**config.mk**
```make
export PLATFORM = ihp-sg13g2
export DESIGN_NAME = per_bus_master
export DESIGN_NICKNAME = d
export VERILOG_FILES = /design/src/rtl/per_bus_master.sv
export SDC_FILE = /design/constraint.sdc
export NUM_CORES = 1
export LEC_CHECK = 0
export BUFFER_PORTS_ARGS = -buffer_cell sg13g2_buf_2
export CORE_MARGIN = 18
export CORE_UTILIZATION = 50
export CTS_BUF_LIST = sg13g2_buf_8
export CTS_CLUSTER_SIZE = 8
export DETAILED_ROUTE_END_ITERATION = 10
export PLACE_DENSITY = 0.77
export SLEW_MARGIN = 15
export SYNTH_ARGS = -nofsm -noshare
export SYNTH_HDL_FRONTEND = slang
export SYNTH_SLANG_ARGS = --single-unit
```
**constraint.sdc**
```tcl
create_clock -name i_clk -period 3 [get_ports i_clk]
set_input_delay 0.3 -clock i_clk [delete_from_list [all_inputs] [get_ports i_clk]]
set_output_delay 0.3 -clock i_clk [all_outputs]
set_load 0.01 [all_outputs]
```
**src/rtl/per_bus_master.sv**
```systemverilog
// per_bus_master
//
// Host-driven initiator for the BIP peripheral bus. Command frames arrive as
// bytes from a UART receiver. Each frame runs one single-word read or write
// cycle on the peripheral bus, and the response bytes go back out through a
// UART transmitter byte interface.
//
//   Write frame: 0x57, ADDR_H, ADDR_L, DATA_H, DATA_L  -> response 0x06
//   Read frame : 0x52, ADDR_H, ADDR_L                  -> response DATA_H, DATA_L
//   Any other first byte                              -> response 0x15
//
// Handshake semantics
//   i_rx_valid is a one-cycle pulse that qualifies i_rx_data. A byte is
//   consumed only in IDLE or in a byte-collection state. Pulses in any other
//   state are dropped. o_tx_start is a one-cycle pulse that qualifies
//   o_tx_data. A start is issued only when i_tx_busy is low. i_tx_busy is
//   ignored for the cycle after a start, because the transmitter raises it one
//   cycle late. A byte counts as handed off once i_tx_busy reads low again.
//
// Ports
//   i_clk, i_rst      clock; synchronous active-low reset
//   i_rx_data/valid   received byte stream
//   o_tx_data/start   transmit byte stream; i_tx_busy is transmitter back-pressure
//   o_addr_bus_per    bus address (registered; held until the next access)
//   o_cs_perif        one-cycle chip-select per access
//   o_w_r_per         1 = write, 0 = read; qualified by o_cs_perif
//   o_data_per        write data (registered; held until the next write)
//   o_data_oe         write-data bus enable; high only in the write cycle
//   i_data_per        read data; sampled one cycle after the read chip-select
//   o_cpu_hold        high from the first accepted command byte until IDLE
//   o_dbg_state       current FSM state (0 = IDLE)
//
// Optional feature
//   PER_BUS_MASTER_TIMEOUT_EN: when defined, an inter-byte timer aborts a
//   partially received frame after TIMEOUT_CYCLES clocks without a byte. The
//   block then returns silently to IDLE, with no bus cycle and no response.
module per_bus_master #(
  parameter int DATA_WIDTH     = 16,
  parameter int ADDR_BUS_WIDTH = 10,
  parameter int TIMEOUT_CYCLES = 1000000
) (
  input  logic                      i_clk,
  input  logic                      i_rst,
  input  logic [7:0]                i_rx_data,
  input  logic                      i_rx_valid,
  output logic [7:0]                o_tx_data,
  output logic                      o_tx_start,
  input  logic                      i_tx_busy,
  output logic [ADDR_BUS_WIDTH-1:0] o_addr_bus_per,
  output logic                      o_cs_perif,
  output logic                      o_w_r_per,
  output logic [DATA_WIDTH-1:0]     o_data_per,
  output logic                      o_data_oe,
  input  logic [DATA_WIDTH-1:0]     i_data_per,
  output logic                      o_cpu_hold,
  output logic [3:0]                o_dbg_state
);

  localparam logic [7:0] CMD_WR  = 8'h57;
  localparam logic [7:0] CMD_RD  = 8'h52;
  localparam logic [7:0] RSP_ACK = 8'h06;
  localparam logic [7:0] RSP_NAK = 8'h15;

  typedef enum logic [3:0] {
    ST_IDLE   = 4'd0,
    ST_A_H    = 4'd1,
    ST_A_L    = 4'd2,
    ST_D_H    = 4'd3,
    ST_D_L    = 4'd4,
    ST_BUS_WR = 4'd5,
    ST_BUS_RD = 4'd6,
    ST_RD_CAP = 4'd7,
    ST_TX_ACK = 4'd8,
    ST_TX_H   = 4'd9,
    ST_TX_L   = 4'd10,
    ST_NAK    = 4'd11
  } state_t;

  // Sub-phase of a transmit state:
  //   SEND: the byte is still owed.
  //   SKIP: the start was just issued, so i_tx_busy is not yet meaningful.
  //   WAIT: waiting for the transmitter to go idle again.
  typedef enum logic [1:0] {
    PH_SEND = 2'd0,
    PH_SKIP = 2'd1,
    PH_WAIT = 2'd2
  } tx_ph_t;

  state_t state, state_n;
  tx_ph_t tx_ph, ph_n;

  logic                  is_wr;
  logic [7:0]            addr_hi;
  logic [7:0]            addr_lo;
  logic [7:0]            data_hi;
  logic [DATA_WIDTH-1:0] rd_data;

  logic       fire;
  logic [7:0] tx_byte;
  logic [7:0] cur_byte;
  logic       go_wr;
  logic       go_rd;
  logic       to_expired;
  logic [15:0] addr_next;

  // For a read, ADDR_L is the byte arriving right now. For a write, the
  // address was completed two bytes earlier.
  assign addr_next = go_rd ? {addr_hi, i_rx_data} : {addr_hi, addr_lo};

  // Address bits above ADDR_BUS_WIDTH are intentionally discarded.
  logic unused_addr_bits;
  assign unused_addr_bits = &{1'b0, addr_next};

  assign o_dbg_state = state;

  // The byte owed by the current transmit state.
  assign cur_byte = (state == ST_NAK)    ? RSP_NAK :
                    (state == ST_TX_ACK) ? RSP_ACK :
                    (state == ST_TX_H)   ? rd_data[15:8] :
                                           rd_data[7:0];

`ifdef PER_BUS_MASTER_TIMEOUT_EN
  logic [31:0] to_cnt;
  logic        collecting;

  assign collecting = (state == ST_A_H) || (state == ST_A_L) ||
                      (state == ST_D_H) || (state == ST_D_L);
  // A byte that arrives in the expiry cycle still wins.
  assign to_expired = collecting && !i_rx_valid &&
                      (to_cnt == 32'(TIMEOUT_CYCLES - 1));

  always_ff @(posedge i_clk) begin
    if (!i_rst || i_rx_valid || !collecting) begin
      to_cnt <= 32'd0;
    end else begin
      to_cnt <= to_cnt + 32'd1;
    end
  end
`else
  localparam int unused_timeout_cycles = TIMEOUT_CYCLES;
  assign to_expired = 1'b0;
`endif

  // Next-state and strobe decisions
  always_comb begin
    state_n = state;
    ph_n    = tx_ph;
    fire    = 1'b0;
    tx_byte = o_tx_data;
    go_wr   = 1'b0;
    go_rd   = 1'b0;

    case (state)
      ST_IDLE: begin
        if (i_rx_valid) begin
          state_n = (i_rx_data == CMD_WR || i_rx_data == CMD_RD) ? ST_A_H : ST_NAK;
          ph_n    = PH_SEND;
        end
      end
      ST_A_H: begin
        if (i_rx_valid) state_n = ST_A_L;
      end
      ST_A_L: begin
        if (i_rx_valid) begin
          if (is_wr) begin
            state_n = ST_D_H;
          end else begin
            state_n = ST_BUS_RD;
            go_rd   = 1'b1;
          end
        end
      end
      ST_D_H: begin
        if (i_rx_valid) state_n = ST_D_L;
      end
      ST_D_L: begin
        if (i_rx_valid) begin
          state_n = ST_BUS_WR;
          go_wr   = 1'b1;
        end
      end
      // The first response byte is issued on the way into the transmit state.
      // This lets the start appear on the first cycle of that state.
      ST_BUS_WR: begin
        state_n = ST_TX_ACK;
        ph_n    = PH_SEND;
        if (!i_tx_busy) begin
          fire    = 1'b1;
          tx_byte = RSP_ACK;
          ph_n    = PH_SKIP;
        end
      end
      ST_BUS_RD: begin
        state_n = ST_RD_CAP;
      end
      ST_RD_CAP: begin
        state_n = ST_TX_H;
        ph_n    = PH_SEND;
        if (!i_tx_busy) begin
          fire    = 1'b1;
          tx_byte = i_data_per[15:8];
          ph_n    = PH_SKIP;
        end
      end
      ST_TX_ACK, ST_TX_H, ST_TX_L, ST_NAK: begin
        case (tx_ph)
          PH_SEND: begin
            if (!i_tx_busy) begin
              fire    = 1'b1;
              tx_byte = cur_byte;
              ph_n    = PH_SKIP;
            end
          end
          PH_SKIP: begin
            ph_n = PH_WAIT;
          end
          default: begin
            if (!i_tx_busy) begin
              if (state == ST_TX_H) begin
                state_n = ST_TX_L;
                fire    = 1'b1;
                tx_byte = rd_data[7:0];
                ph_n    = PH_SKIP;
              end else begin
                state_n = ST_IDLE;
                ph_n    = PH_SEND;
              end
            end
          end
        endcase
      end
      default: begin
        state_n = ST_IDLE;
        ph_n    = PH_SEND;
      end
    endcase

    if (to_expired) begin
      state_n = ST_IDLE;
      ph_n    = PH_SEND;
    end
  end

  // State, frame registers and registered outputs
  always_ff @(posedge i_clk) begin
    if (!i_rst) begin
      state          <= ST_IDLE;
      tx_ph          <= PH_SEND;
      is_wr          <= 1'b0;
      addr_hi        <= 8'h00;
      addr_lo        <= 8'h00;
      data_hi        <= 8'h00;
      rd_data        <= '0;
      o_tx_data      <= 8'h00;
      o_tx_start     <= 1'b0;
      o_addr_bus_per <= '0;
      o_cs_perif     <= 1'b0;
      o_w_r_per      <= 1'b0;
      o_data_per     <= '0;
      o_data_oe      <= 1'b0;
      o_cpu_hold     <= 1'b0;
    end else begin
      state      <= state_n;
      tx_ph      <= ph_n;
      o_tx_start <= fire;
      if (fire) o_tx_data <= tx_byte;

      o_cs_perif <= go_wr | go_rd;
      o_w_r_per  <= go_wr;
      o_data_oe  <= go_wr;
      if (go_wr || go_rd) o_addr_bus_per <= addr_next[ADDR_BUS_WIDTH-1:0];
      if (go_wr) o_data_per <= {data_hi, i_rx_data};

      // Falls on the cycle IDLE is entered and rises the cycle after the
      // first byte is taken.
      o_cpu_hold <= (state_n != ST_IDLE);

      if (state == ST_IDLE && i_rx_valid) is_wr   <= (i_rx_data == CMD_WR);
      if (state == ST_A_H  && i_rx_valid) addr_hi <= i_rx_data;
      if (state == ST_A_L  && i_rx_valid) addr_lo <= i_rx_data;
      if (state == ST_D_H  && i_rx_valid) data_hi <= i_rx_data;
      if (state == ST_RD_CAP)             rd_data <= i_data_per;
    end
  end

endmodule
```
==> results of run 1 <==
worst max-delay path, cell delays in order, from the launching register on:
cell and delay [ps]:
dfrbpq_1 240, buf_1 160, buf_1 170, and3_1 260
buf_1 190, buf_1 150, buf_1 170, nand2b_1 110
a21oi_1 60
final timing paths:
path                                      end  cells past startpoint
setup / recovery      rd_data[7]$_SDFFE_PN0P_                      8
hold / removal        rd_data[5]$_SDFFE_PN0P_                      3
setup reg to reg      rd_data[7]$_SDFFE_PN0P_                      8
hold reg to reg   o_data_per[13]$_SDFFE_PN0P_                      2
power breakdown:
group          switching [µW]  total, µW  internal, µW
clock network             269        682           413
logic                     291        517           226
registers                42.6       1620          1570
total                     603       2820          2210
per-stage QoR:
step / hold WS [ps] / setup slack (ps)
2_1_floorplan: 275 / 1830
3_3_place_gp: 287 / 1470
3_5_place_dp: 289 / 1390
4_1_cts: 239 / 1380
5_1_grt: 232 / 1240
6_report: 247 / 1370
layout make-up:
| cell class | instances | area share, % |
|---|---|---|
| flip-flops and latches | 79 | 44.3 |
| repair buffers | 103 | 10.0 |
| clock buffers | 17 | 4.59 |
| inverters | 8 | 0.498 |
| multi-input cells | 286 | 34.0 |
| clock inverters | 1 | 0.0622 |
| tie cells | 79 | 6.56 |
routing by layer:
metal	GRT usage, %	up-vias
Metal5	0	-
Metal4	0	2
Metal3	11.3	61
Metal2	19.5	1380
Metal1	-	1682
cell families (layout without fill, tap and decap cells):
group	count (synthesis)	count (layout)	synth area share, %
buffers and inverters	35	129	4.21
muxes	34	34	8.62
other	1	79	0.101
DFF	79	79	54.1
xor gates and xnor gates	2	2	0.406
AOI/OAI and AO/OA	68	68	10.2
and+or+nand+nor	182	182	22.3
flip-flops by register name, indices dropped and copies added, names as in the netlist:
name	count
o_addr_bus_per	10
data_hi	8
o_data_oe	1
o_cs_perif	1
o_data_per	16
o_cpu_hold	1
o_dbg_state	4
o_tx_data	8
rd_data	16
is_wr	1
addr_lo	8
o_tx_start	1
addr_hi	2
tx_ph	2
Yosys cell counts (all sizes together):
master	n	area, µm²
a21o	3	38.1
a21oi	40	423
a221oi	8	116
a22oi	1	10.8
and2	28	254
and3	2	25.4
buf	27	258
dfrbpq	79	3870
inv	8	43.5
mux2	34	617
nand2	56	443
nand2b	18	169
nand3	8	72.6
nand3b	2	25.4
nand4	5	54.4
nor2	31	225
nor2b	14	127
nor3	12	123
nor4	1	21.8
o21ai	16	145
or2	2	18.1
or3	2	25.4
or4	1	14.5
tiehi	1	7.26
xnor2	1	14.5
xor2	1	14.5
==> results.cfg, run 1 <==
[route]
remaining_drc_errors = 0
maxUsedRoutingLayer = Metal5
via_per_inst = 5.45
firstDrtPassIters = 4
wl_metal3_um = 5420
drtIter0Drc = 179
routed_wl_um = 12900
final_antenna_net_count = 0
wire_per_inst_um = 22.6
drt-metal2-wl_um = 7170
dr_wl_metal4_um = 331
num_vias = 3125

[run_status]
violations = max-fanout violations
status = complete, but fails checks

[pwr]
ir_worst_vdd_v = 0.00444
p_per_area_nw_per_um2 = 322
leakage_uw = 0.369
power_uw = 2820

[critical_path]
worstSetupPathType = reg2reg
end_kind = flip-flop
reg2reg_from = o_dbg_state[0]$_SDFF_PN0_
required_ps = 3100
arrival_ps = 1730
reg2reg_slack_ps = 1370
critical_path.startpoint = o_dbg_state[0]$_SDFF_PN0_
cp-start-kind = flip-flop
path_max_fanout = 8

[clock_tree]
clockBufferDepth = 2
clkTransAtPathRegs_ps = 30
cts_resized = 0
clock_latency_ps = 230
cts_tree = built
cts-buffers-inserted = 17
postCtsSetupRepairBufs = 0
cts-root-buf = buf_8
cts.htree.levels = 4
hold_buffers = 0
cts_sinks = 79

[sta]
rsz0062_at_grt = false
worstMarginPinSlew_ps = 434
fmax_mhz = 614
drv_fanout = 1
fin_worst_skew_ps = 6.39
slew-limit-headroom_pct = 82.7
post-route-period-util_pct = 54.3
period_needed_ps = 1630
hold_violations = 0
setup_viol = 0
slew_viol_final = 0
setup_tns_ps = 0

[worst_hold_path]
hp-start = i_data_per[5]
hp-class = in2reg

[grt]
grt_start_max_net_pins = 17
grt_overflow = 0
antenna_found_initial = 0
grt_pass1_wl_um = 20200
grt_pass1_vias = 3145
grt_usage_pct = 7.44

[die]
start_util_pct = 51.3
core_um2 = 13900
tap_cells = 0
die_y_um = 156
die_x_um = 156
dieArea_um2 = 24200
row_count = 31
io-pin-count = 71

[yosys]
syn_avg_cell_area_um2 = 17.8
synth_seq_cells = 79
postSynthCellCount = 401
synth_cell_types = 33
ys_warn_count = 1
ys_seq_area_share_pct = 54.1
syn_area_um2 = 7160

[finish]
final_util_pct = 62.7
instances_no_fill = 573
nets = 602
drive_above_1_share_pct = 19.5
fillers = 720
syn2layout_area_growth_pct = 22.2
mostFrequentLayoutCells = dfrbpq_1, tiehi, buf_2
multi_input_area_um2 = 2980
antenna_cells = 0
post-route-cell-area_um2 = 8750
seqCellArea_um2 = 3870

[placement]
port_buffers = 70
place_congestion = 0.482
dp_cells = 555
dpl_cell_area_um2 = 8340
hpwl_um = 10300

[flow_run]
cap_viol_max_count = 0
(Power assumes the default switching activity.)
==> run 2, diff against run 1 <==
--- a/config.mk
+++ b/config.mk
@@ -11,7 +11,7 @@
 export CTS_BUF_LIST = sg13g2_buf_8
 export CTS_CLUSTER_SIZE = 8
 export DETAILED_ROUTE_END_ITERATION = 10
-export PLACE_DENSITY = 0.77
+export PLACE_DENSITY = 0.8
 export SLEW_MARGIN = 15
 export SYNTH_ARGS = -nofsm -noshare
 export SYNTH_HDL_FRONTEND = slang
==> constraint.sdc (replaced) <==
create_clock -name i_clk -period 1.3 [get_ports i_clk]
set_input_delay 0.13 -clock i_clk [delete_from_list [all_inputs] [get_ports i_clk]]
set_output_delay 0.13 -clock i_clk [all_outputs]
set_load 0.01 [all_outputs]
==> results.cfg, run 2 (same netlist as run 1, synthesis figures left out) <==
[critical_path]
reg2reg_slack_ps = 90
end_kind = flip-flop
reg2reg_from = o_dbg_state[0]$_SDFF_PN0_
critical-path-max-stage-delay_ps = 230
path_delay_family = compound AO/OA/AOI/OAI gates
worstSetupPathType = reg2reg
critical_path.startpoint = o_dbg_state[0]$_SDFF_PN0_
cp_num_buf_inv = 2
path_cells = buf_2 -> nand3b_1 -> a21o_1 -> a21o_2 -> buf_1 -> a221oi_1 -> nor3_1
cp.depth = 7
arrival_ps = 1320
r2r_cells = 7
required_ps = 1410
worstReg2RegEnd = o_tx_data[0]$_SDFFE_PN0P_
path_max_fanout = 8
cp-start-kind = flip-flop
crit_slowest_cell = dfrbpq_2

[pwr]
seq_power_share_pct = 57.3
ir_worst_vdd_v = 0.0140
leakage_uw = 0.362
p_int_uw = 5150
power_frac_clock_pct = 23.7
p_per_area_nw_per_um2 = 735
swShare_pct = 21.6
combPwrFrac_pct = 19.0
p_sw_uw = 1420

[clock_tree]
cts-root-buf = buf_8
cts-buffers-inserted = 17
cts_tree = built
clkTransAtPathRegs_ps = 30
clock_latency_ps = 220
clockBufferDepth = 2
cts_sinks = 79
cts.htree.levels = 4

[sta]
drv_fanout = 1
slew-limit-headroom_pct = 90.0
hold_violations = 0
post-route-period-util_pct = 93.1
setup_tns_ps = 0
setup_viol = 0
rsz0062_at_grt = false
fmax_mhz = 826
fin_worst_skew_ps = 5.01
worstMarginPinSlew_ps = 252
period_needed_ps = 1210
slew_viol_final = 0

[finish]
top_regs = o_data_per x16, rd_data x16, o_addr_bus_per x10
drive_above_1_share_pct = 22.5
nets = 616
antenna_cells = 0
syn2layout_area_growth_pct = 24.9
final_common_cell = tiehi
mostFrequentLayoutCells = tiehi, dfrbpq_1, buf_2
final_util_pct = 64.1

[die]
die_x_um = 156
dieArea_um2 = 24200
io-pin-count = 71
die_y_um = 156
tap_cells = 0
start_util_pct = 51.3
row_count = 31
core_um2 = 13900

[worst_hold_path]
holdPathStages = 3
hp-start = i_data_per[7]
hp-class = in2reg
worstHoldEndpoint = rd_data[7]$_SDFFE_PN0P_

[placement]
hpwl_um = 10500
port_buffers = 70
place_congestion = 0.477

[route]
remaining_drc_errors = 0
routed_wl_um = 13300
wire_per_inst_um = 22.7
num_vias = 3119
final_antenna_net_count = 0
drtIter0Drc = 142
via_per_inst = 5.31
firstDrtPassIters = 4

[grt]
antenna_found_initial = 0
grt_start_max_net_pins = 17
grt_overflow = 0
grt_pass1_wl_um = 21000
grt_pass1_vias = 3268
grt_usage_pct = 7.69

[run_status]
status = complete, but fails checks
violations = max-fanout violations

[flow_run]
cap_viol_max_count = 0
[run 2: changes by cell type in the layout (fill, tap and decap cells not counted), sizes merged]
cell  change
buf      +14
[run 2: power by group through the flow]
stage          sequential, µW  combinational, µW  clock [µW]
2_1_floorplan            3770                811           0
3_3_place_gp             3770               1170           0
3_5_place_dp             3780               1200           0
4_1_cts                  3750               1220        1590
5_1_grt                  3780               1370        1680
6_report                 3760               1250        1560
[run 2: worst max-delay path by stage]
stage	to	slack [ps]
CTS	o_tx_data[0]$_SDFFE_PN0P_	20
finish	o_tx_data[0]$_SDFFE_PN0P_	90
global route	o_tx_data[0]$_SDFFE_PN0P_	7
global placement	o_data_per[5]$_SDFFE_PN0P_	30
floorplan	o_addr_bus_per[7]$_SDFFE_PN0P_	130
detailed placement	o_tx_data[0]$_SDFFE_PN0P_	-2
[run 2: per-stage QoR]
stage	hold WS, ps	std cells	cell area [µm²]	worst slack (ps)	total power [µW]
6_report	77.8	587	8940	89.2	6570
5_1_grt	63.8	587	8940	6.94	6840
4_1_cts	67.2	585	8910	17.8	6570
3_5_place_dp	289	565	8470	-1.97	4980
3_3_place_gp	287	565	8470	30.7	4940
2_1_floorplan	229	479	7720	128	4590
[run 2: cell type report]
cell class,instances,area (µm²)
sequential,79,3870
inverter,8,43.5
fill,704,5010
multi-input combinational,286,2990
timing repair buffer,117,1050
clock buffer,17,401
tie,79,573
clock inverter,1,5.44
[run 2: what timing repair did]
action | in CTS | in global routing
hold buffers | 0 | 0
hold endpoints to repair | 0 | 0
resized for setup | 1 | 7
pin swaps | 1 | 2
setup buffers | 2 | 2
endpoints found under the setup margin | 7 | 30
[run 2: per-layer routing]
metal,track usage (%),vias to the layer above,routed length [µm]
Metal5,0,-,0
Metal4,0,0,191
Metal3,11.7,39,5570
Metal2,20.1,1367,7580
Metal1,-,1713,-
[run 2: worst min-delay path: cells and delay by family]
family                 cells  cell delay (ps)
AND/OR/NAND/NOR            1               30
AO/OA/AOI/OAI              1               50
buffers and inverters      1               60
==> run 3, diff against run 2 <==
--- a/config.mk
+++ b/config.mk
@@ -5,6 +5,7 @@
 export SDC_FILE = /design/constraint.sdc
 export NUM_CORES = 1
 export LEC_CHECK = 0
+export ABC_AREA = 1
 export BUFFER_PORTS_ARGS = -buffer_cell sg13g2_buf_2
 export CORE_MARGIN = 18
 export CORE_UTILIZATION = 50
==> results.cfg, run 3 <==
[placement]
place_congestion = 0.513
dpl_cell_area_um2 = 8150
port_buffers = 70
hpwl_um = 10300

[sta]
setup_viol = 0
slew_viol_final = 0
holdWs_ps = 100
post-route-period-util_pct = 92.5
fin_worst_skew_ps = 3.74
worstMarginPinSlew_ps = 204
slew-limit-headroom_pct = 91.9
period_needed_ps = 1200
hold_violations = 0
drv_fanout = 1
fmax_mhz = 831

[yosys]
syn_avg_cell_area_um2 = 15.4
ys_warn_count = 1
synth_seq_cells = 79
ys_seq_area_share_pct = 56.7
syn_area_um2 = 6830
yosys.area.top_type = dfrbpq_1
post-synth-top-count-cell = dfrbpq_1
synth_ff_type = dfrbpq_1
synth_cell_types = 22
netlist.area_leader.share_pct = 56.7
synth_common_cells = dfrbpq_1, a21oi_1, nand2_1
synthTopCellsByArea = dfrbpq_1, a21oi_1, nand2_1
postSynthCellCount = 442

[clock_tree]
cts_tree = built
cts.htree.levels = 4
cts-buffers-inserted = 17
hold_buffers = 0
clkTransAtPathRegs_ps = 30
clockBufferDepth = 2
clock_latency_ps = 230
cts-root-buf = buf_8
cts_sinks = 79

[finish]
antenna_cells = 0
final_common_cell = buf_2
fillers = 688
post-route-cell-area_um2 = 8630
top_regs = o_data_per x16, rd_data x16, o_addr_bus_per x10
nets = 663
mostFrequentLayoutCells = buf_2, tiehi, dfrbpq_1
syn2layout_area_growth_pct = 26.4
drive_above_1_share_pct = 18.9

[route]
num_vias = 3371
wire_per_inst_um = 21.1
via_per_inst = 5.32
final_antenna_net_count = 0
remaining_drc_errors = 0
drtIter0Drc = 243
firstDrtPassIters = 4
routed_wl_um = 13400

[grt]
grt_pass1_wl_um = 21300
grt_usage_pct = 8.02
grt_start_max_net_pins = 17
antenna_found_initial = 0
grt_pass1_vias = 3322
grt_overflow = 0

[run_status]
status = complete, but fails checks
violations = max-fanout violations

[critical_path]
worstSetupPathType = reg2reg
cp-start-kind = flip-flop
critical-path-max-stage-delay_ps = 220
crit_top_cell = nor2_2
path_delay_family = simple AND/OR/NAND/NOR gates
end_kind = flip-flop
required_ps = 1400
path_cells = inv_2 -> nor2_1 -> nand3_1 -> nor2_2 -> nor2_2 -> buf_2 -> a22oi_1 -> a21oi_1
cp_num_buf_inv = 2
crit_slowest_cell = dfrbpq_2
path_max_fanout = 8
arrival_ps = 1300

[die]
core_um2 = 13200
die_y_um = 153
row_count = 30
tap_cells = 0
die_x_um = 153
dieArea_um2 = 23400
start_util_pct = 51.8
io-pin-count = 71

[worst_hold_path]
hp-class = in2reg

[pwr]
p_per_area_nw_per_um2 = 775
ir_worst_vdd_v = 0.0102
leakage_uw = 0.324

[flow_run]
cap_viol_max_count = 0
-- run 3: cell types whose count changed after synthesis, moves of 18 or more --
| cell | previous run | this run |
|---|---|---|
| a21oi_1 | 29 | 76 |
| and2_1 | 28 | 0 |
| inv_1 | 8 | 51 |
| mux2_1 | 34 | 0 |
| nand2_1 | 46 | 64 |
| o21ai_1 | 16 | 48 |
-- run 3: cell type report --
type	instances	area [µm²]	share of cell area, %
clock buffer	17	401	4.65
multi-input combinational	285	2460	28.5
sequential	79	3870	44.9
inverter	54	305	3.53
tie	79	573	6.64
timing repair buffer	119	1010	11.8
clock inverter	1	5.44	0.0631
-- run 3: where the power goes --
part           total (µW)  internal, µW  switching (µW)
Sequential           3890          3750             131
Combinational        1230           477             755
Clock                1570           952             616
-- run 3: worst paths after layout --
| path | from | endpoint | slack (ps) | depth (start not counted) |
|---|---|---|---|---|
| setup / recovery | o_dbg_state[1]$_SDFF_PN0_ | o_addr_bus_per[4]$_SDFFE_PN0P_ | 100 | 8 |
| hold / removal | i_data_per[11] | rd_data[11]$_SDFFE_PN0P_ | 100 | 3 |
| setup reg to reg | o_dbg_state[1]$_SDFF_PN0_ | o_addr_bus_per[4]$_SDFFE_PN0P_ | 100 | 8 |
| hold reg to reg | o_addr_bus_per[8]$_SDFFE_PN0P_ | o_addr_bus_per[8]$_SDFFE_PN0P_ | 280 | 2 |
-- run 3: timing repair --
item	CTS	global route
resized for setup	1	15
cloned	0	0
endpoints found under the setup margin	1	41
setup buffers	0	5
pin swaps	0	4
-- run 3: worst reg2reg max path, stage delays in order (launching register included) --
cell and delay, ps:
dfrbpq_2 220, inv_2 60, nor2_1 100, nand3_1 160, nor2_2 120, nor2_2 90
buf_2 130, a22oi_1 100, a21oi_1 90
-- run 3: kinds of logic after synthesis --
kind of cell	Yosys count	share of synthesized area [%]
simple gates	150	17.5
compound gates	134	18.1
xor+xnor	1	0.213
buf+inv	77	7.42
other cells	1	0.106
flops	79	56.7
-- run 3: per-stage QoR --
stage          utilization, %  cells  setup WS, ps  setup TNS, ps  power (µW)
2_1_floorplan               -    520           124              0        4660
3_5_place_dp             61.9    611         -24.8          -24.8        5090
6_report                 65.5    634          97.2              0        6690
5_1_grt                  65.5    634         -10.2          -10.2        7000
3_3_place_gp             61.9    611          38.4              0        5050
4_1_cts                  65.0    629         0.350              0        6680
-- run 3: layer usage --
metal	GRT usage [%]	wire, µm
Metal2	21.1	7490
Metal4	0	299
Metal3	12.1	5600
Metal5	0	0
